### src/rtl/viterbi_pkg.sv
// Shared convolutional-code definitions: default generators, encoder FSM states
// and the generator/parity helper used by both the encoder and the decoder.
package viterbi_pkg;

    localparam int unsigned K_DEF  = 3;
    localparam int unsigned K_MAX  = 32;

    localparam logic [K_DEF-1:0] G0_DEF = 3'b111;
    localparam logic [K_DEF-1:0] G1_DEF = 3'b101;

    typedef enum logic {
        DATA = 1'b0,
        TAIL = 1'b1
    } enc_state_t;

    // Parity of the register taps selected by generator g.
    function automatic logic parity(input logic [K_MAX-1:0] g, input logic [K_MAX-1:0] v);
        return ^(g & v);
    endfunction

endpackage

### src/rtl/conv_encoder.sv
// Rate-1/2 feed-forward convolutional encoder with optional zero-tail
// termination and a single valid/ready output register stage.
module conv_encoder
    import viterbi_pkg::*;
#(
    parameter int unsigned  K         = K_DEF,
    parameter logic [K-1:0] G0        = G0_DEF,
    parameter logic [K-1:0] G1        = G1_DEF,
    parameter bit           TERMINATE = 1'b1
) (
    input  logic       clk,
    input  logic       rst,
    input  logic       enable,
    input  logic       in_valid,
    output logic       in_ready,
    input  logic       in_bit,
    input  logic       in_last,
    output logic       out_valid,
    input  logic       out_ready,
    output logic [1:0] out_sym,
    output logic       out_last
);

    localparam int unsigned MW  = K - 1;
    localparam int unsigned TCW = (K > 1) ? $clog2(K) : 1;
    localparam logic [TCW-1:0] TAIL_LAST = TCW'(K - 2);

    enc_state_t     state;
    enc_state_t     state_nxt;
    logic [MW-1:0]  sr;
    logic [MW-1:0]  sr_nxt;
    logic [TCW-1:0] tail_cnt;
    logic [TCW-1:0] tail_cnt_nxt;

    logic           slot_free;
    logic           accept;
    logic           tail_load;
    logic           tail_done;
    logic           load;
    logic           u;
    logic [K-1:0]   v;
    logic [1:0]     sym_nxt;
    logic           last_nxt;

    // State register
    always_ff @(posedge clk or posedge rst) begin
        if (rst) begin
            state <= DATA;
        end else begin
            state <= state_nxt;
        end
    end

    // Next-state logic
    always_comb begin
        state_nxt = state;
        case (state)
            DATA: if (accept && in_last && TERMINATE) state_nxt = TAIL;
            TAIL: if (tail_done)                      state_nxt = DATA;
            default:                                  state_nxt = DATA;
        endcase
    end

    // FSM outputs: handshake and load qualifiers
    always_comb begin
        slot_free = 1'b0;
        in_ready  = 1'b0;
        accept    = 1'b0;
        tail_load = 1'b0;
        tail_done = 1'b0;

        slot_free = !out_valid || out_ready;
        in_ready  = enable && (state == DATA) && slot_free;
        accept    = in_valid && in_ready;
        tail_load = enable && (state == TAIL) && slot_free;
        tail_done = tail_load && (tail_cnt == TAIL_LAST);
    end

    // Encoder datapath: tap vector, parities, shift-register and tail-counter updates
    always_comb begin
        load         = accept || tail_load;
        u            = accept ? in_bit : 1'b0;
        v            = '0;
        sr_nxt       = sr;
        tail_cnt_nxt = tail_cnt;
        last_nxt     = 1'b0;

        v[K-1] = u;
        for (int i = 0; i < int'(MW); i++) begin
            v[K-2-i] = sr[i];
        end

        sym_nxt = {parity(K_MAX'(G0), K_MAX'(v)), parity(K_MAX'(G1), K_MAX'(v))};

        if (TERMINATE) begin
            last_nxt = tail_done;
        end else begin
            last_nxt = accept && in_last;
        end

        if (load) begin
            sr_nxt[0] = u;
            for (int i = 1; i < int'(MW); i++) begin
                sr_nxt[i] = sr[i-1];
            end
        end
        // Unterminated frames still start the next frame from the zero state
        if (!TERMINATE && accept && in_last) begin
            sr_nxt = '0;
        end

        if (state == TAIL) begin
            if (tail_done) begin
                tail_cnt_nxt = '0;
            end else if (tail_load) begin
                tail_cnt_nxt = tail_cnt + TCW'(1);
            end
        end else begin
            tail_cnt_nxt = '0;
        end
    end

    // Shift register, tail counter and output register stage
    always_ff @(posedge clk or posedge rst) begin
        if (rst) begin
            sr        <= '0;
            tail_cnt  <= '0;
            out_valid <= 1'b0;
            out_sym   <= 2'b00;
            out_last  <= 1'b0;
        end else begin
            sr       <= sr_nxt;
            tail_cnt <= tail_cnt_nxt;
            if (load) begin
                out_valid <= 1'b1;
                out_sym   <= sym_nxt;
                out_last  <= last_nxt;
            end else if (out_ready) begin
                out_valid <= 1'b0;
            end
        end
    end

endmodule

### config.mk
export PLATFORM = ihp-sg13g2
export DESIGN_NAME = conv_encoder
export DESIGN_NICKNAME = d
export VERILOG_FILES = /design/src/rtl/viterbi_pkg.sv /design/src/rtl/conv_encoder.sv
export SDC_FILE = /design/constraint.sdc
export NUM_CORES = 1
export LEC_CHECK = 0
export BUFFER_PORTS_ARGS = -buffer_cell sg13g2_buf_2
export CAP_MARGIN = 20
export CORE_AREA = 18 18 81 84
export DETAILED_ROUTE_END_ITERATION = 10
export DIE_AREA = 0 0 99 102
export GPL_TIMING_DRIVEN = 0
export PLACE_DENSITY = 0.43
export SLEW_MARGIN = 20
export SYNTH_ARGS = -nofsm -noshare
export SYNTH_HDL_FRONTEND = slang
export SYNTH_SLANG_ARGS = --single-unit
### constraint.sdc
create_clock -name clk -period 0.8 [get_ports clk]
set_input_delay 0.04 -clock clk [delete_from_list [all_inputs] [get_ports clk]]
set_output_delay 0.04 -clock clk [all_outputs]
set_load 0.01 [all_outputs]
# --- Yosys cells after proc, flatten, opt, wreduce, memory -nomap -nowiden ---
# Index checks and enable logic that the tools add are counted.
word_totals:
  register_bits: 9
  in_bits: 7
  output_inout_bits: 5
  elab_cells: 32
classes:
  addsub: 1
  n_eq_ne: 2
  n_mux: 9
  bitwise: 1
  n_reduce_logical: 13
ops:
  columns: ["op", "count"]
  rows:
  - ["$reduce_xor 32->1", 2]
  - ["$logic_and 1x1->1", 7]
  - ["$mux 2", 3]
  - ["$mux 1", 5]
  - ["$ne 3x1->1 const B", 1]
  - ["$add 2x1->2 const B", 1]
  - ["$eq 2x1->1 const B", 1]
  - ["$logic_or 1x1->1", 2]
  - ["$pmux 1 s2", 1]
  - ["$reduce_bool 2->1", 1]
  - ["$logic_not 1->1", 1]
  - ["$not 1->1", 1]

# --- Logic depth before layout (Yosys ltp) ---
depth:
  word_depth: 7
  mapped_depth: 4
  depth_no_buf: 4

# --- Worst setup path before layout ---
# No wires, ideal clock.
synth_timing:
  path_type: "flip-flop to flip-flop"
  from: "register state"
  to: "register sr[1]"
  setup_ns: 0.118
  arrival_time_ns: 0.623
  required_time_ns: 0.682
  slack_ns: 0.059
  stages_incl_launch_ff: 4
  n_path_buf: 0
  period_less_slack_ns: 0.741
  path_cell_list: "dfrbpq_1 or2_1 nand3_1 mux2_1"
synth_via:
  elab_chain_cells: 5
  word_cells_on_any_way: 7
  cone_classes: "1 x bitwise; 6 x reduce/logical"
synth_rtl:
  columns: ["item", "line", "text"]
  rows:
  - ["start, declared", "conv_encoder.sv:28", "enc_state_t state;"]
  - ["start signal, assigned", "conv_encoder.sv:50", "state <= state_nxt;"]
  - ["$not 1->1", null, null]
  - ["$logic_and 1x1->1 (2 in series)", "conv_encoder.sv:73", "in_ready = enable && (state == DATA) && slot_free;"]
  - ["$logic_and 1x1->1", "conv_encoder.sv:74", "accept = in_valid && in_ready;"]
  - ["$logic_or 1x1->1 *", "conv_encoder.sv:81", "load = accept || tail_load;"]
  - ["end signal, assigned", "conv_encoder.sv:132", "sr <= sr_nxt;"]
  - ["end, declared", "conv_encoder.sv:30", "logic [MW-1:0] sr;"]
# Every way passes the cells marked *; elsewhere a longest branch is shown, timed or not.
# A chain may end at the register's enable or synchronous reset.

# --- Worst setup path after layout ---
# Ends and elaborated chain as after synthesis.

==> flow_summary.toml <==
[die]
rows = 17
die-area_mm2 = 0.0101
ios = 12
coreArea_mm2 = 0.00401
start_util_pct = 19.7
die_h_um = 102
fp.dieW_um = 99
well_tap_count = 0

[placed_design]
place_congestion = 0.451
dp_cells = 59
io_buffers = 11
dp_hpwl_um = 1170
place_area_um2 = 898
pre_cts_ws_ns = -0.0556

[routing]
drtIter0Drc = 19
routedWlPerCell_um = 22.8
post_drt_via_cell_ratio = 5.59
route.detailed.drc = 0
dr_wl_metal3_um = 699
drt_wl_total_um = 1550
num_vias = 380
wl_metal2_um = 832
detail-route-antenna-nets = 0
dr.pass1.iters = 4
wl_metal4_um = 21

[global_route]
antenna_found_initial = 0
grt_pass1_vias = 399
gr-max-usage-layer = "Metal2"
grt_pass1_wl_um = 2470
grt_overflow = 0
grt_use_metal4_pct = 0
metal3_usage_pct = 3.68
metal2_usage_pct = 6.11
grt_usage_pct = 2.39
grt_max_degree = 9

[final_layout]
finish.instance_area_um2 = 1000
layout.nets = 76
syn_to_final_growth_pct = 26.4
drive_gt1_share_pct = 30.9
antenna_cells = 0
fin_cells = 68

[pwr]
internal_power_w = 0.00111
p_sw_w = 0.000373
power_frac_clock_pct = 12.1
netSwitchingFraction_pct = 25.1
p_per_area_mw_per_mm2 = 1490
p_seq_share_pct = 62.1
leakage_nw = 189
ir_worst_vdd_uv = 3980
combPwrFrac_pct = 25.8

[sta]
fmax_mhz = 1320
tns_ns = 0
fanout_violations = 0
worst_slack_ns = 0.0441
timing.hold.ws_ns = 0.0537
tightest_slew_ns = 0.235
drv_slew = 0
fin_crit_ns = 0.756
maxSlewHeadroom_pct = 90.6
skew_ns = 0.000201
setup_violations = 0
fin_crit_sh_pct = 94.5
hold_violations = 0
grt_setup_unrepaired = "yes"

[setup_path]
cpPeakStageDelay_ns = 0.22
reg2reg_depth = 4
critPathTopFamily = "flip-flops"
critPathArrivalTime_ns = 0.80
crit_buf_inv = 1
critPathRequiredTime_ns = 0.85
cp_slowest_cell = "dfrbpq_2"
start_kind = "flop"
crit_start = "state"
r2r_setup_slack_ns = 0.04
path_cells = "or2_1 > nand3_1 > buf_4 > mux2_1"
endpoint_kind = "flop"
reg2reg_from = "state"
cp_max_fo = 8
criticalPathCategory = "flop to flop"
regToRegEndpoint = "sr[1]"

[cts]
cts_tree = "done"
htreeDepth = 1
cts_made_buffers = 3
cts.clk_slew.worst_paths_ns = 0.06
clk_latency_ns = 0.16
numClockSinks = 9
hold_buffers = 0
clk_path_buf_depth = 2
root_buffer = "buf_2"

[logic_synthesis]
ys_ff_latch = 9
yosysWarnings = 1
ys_types = 19
syn_area_um2 = 791
synth_nets = 54
synth_seq_area_share_pct = 55.7
syn_area_per_cell_um2 = 16.8
syn_inst = 47

[run]
drv_cap = 0

[hold_path]
hp-class = "primary input to flop"
min-delay-start = "in_last"
hold_end = "state"
worstHoldPathCells = 3

[outcome]
status = "finished clean"
[cell families (layout without fill, tap and decap cells)]
group                     Yosys count  in the layout  synth area share [%]
AOI/OAI and AO/OA                   9              9                  11.5
muxes                               1              1                  2.29
and+or+nand+nor                    21             21                  23.4
buffers and inverters               5             26                  3.44
DFF                                 9              9                  55.7
xor gates and xnor gates            2              2                  3.67
[through the flow]
| stage | total power [W] | utilization (%) |
|---|---|---|
| finish | 0.00149 | 24.9 |
| floorplan | 0.00114 | - |
| global placement | 0.00127 | 22.2 |
| global route | 0.00159 | 24.9 |
| CTS | 0.00147 | 23.7 |
| detailed placement | 0.00128 | 22.4 |
[worst max path at each step]
stage / to / depth (start not counted)
4_1_cts: sr[1] / 4
2_1_floorplan: sr[1] / 3
3_5_place_dp: sr[1] / 3
5_1_grt: sr[1] / 4
3_3_place_gp: sr[1] / 3
6_report: sr[1] / 4
[layer usage]
layer / share of wire (%) / up-vias
Metal5: 0 / -
Metal4: 1.4 / 0
Metal3: 45 / 6
Metal2: 54 / 167
Metal1: - / 207
[Yosys cell counts (all sizes together)]
master / count / area share, %
nor2: 3 / 2.8
xor2: 1 / 1.8
and3: 1 / 1.6
or2: 1 / 1.1
nor3: 2 / 2.3
inv: 5 / 3.4
o21ai: 5 / 5.7
nand2b: 2 / 3.0
nor2b: 1 / 1.1
a21oi: 2 / 2.3
xnor2: 1 / 1.8
nand3: 3 / 3.4
mux2: 1 / 2.3
nand2: 7 / 6.4
a221oi: 1 / 1.8
or3: 1 / 1.6
dfrbpq: 9 / 56
a21o: 1 / 1.6
[sequential cells by signal, summed over array words and instances (netlist names)]
register and count:
out_valid 1, out_sym 2, out_last 1, tail_cnt 2, state 1, sr 2
[power by group through the flow]
stage	Combinational, W	Clock [W]	Sequential, W
floorplan	0.000210	0	0.000926
CTS	0.000369	0.000188	0.000914
global placement	0.000349	0	0.000925
global route	0.000441	0.000212	0.000938
detailed placement	0.000355	0	0.000926
finish	0.000383	0.000180	0.000924
[tightest hold or removal path: stages]
cell     delay, ns
buf_2         0.06
nand2_1       0.04
o21ai_1       0.05
[what timing repair did]
item / CTS / global route
endpoints found under the setup margin: 5 / 6
setup buffers: 1 / 4
gates resized for setup: 1 / 2
pin swaps: 1 / 4
[layout make-up]
| cell class | count | area, um^2 |
|---|---|---|
| clock buffers | 3 | 27.2 |
| clock inverters | 1 | 5.44 |
| fillers | 296 | 3010 |
| inverters | 5 | 27.2 |
| multi-input cells | 33 | 327 |
| flip-flops and latches | 9 | 445 |
| repair buffers | 17 | 169 |
[layout by cell type, fill, tap and decap left out, drive strengths merged]
| cell | Yosys | layout |
|---|---|---|
| inv | 5 | 6 |
| mux2 | 1 | 1 |
| a21oi | 2 | 2 |
| nand2 | 7 | 7 |
| nor2 | 3 | 3 |
| o21ai | 5 | 5 |
| a221oi | 1 | 1 |
| buf | 0 | 20 |
| nand3 | 3 | 3 |
| nor3 | 2 | 2 |
| nand2b | 2 | 2 |
| and3 | 1 | 1 |
| or3 | 1 | 1 |
| nor2b | 1 | 1 |
| xnor2 | 1 | 1 |
| dfrbpq | 9 | 9 |
| xor2 | 1 | 1 |
| or2 | 1 | 1 |
| a21o | 1 | 1 |
Note: power is estimated with default switching activity, not from simulation.
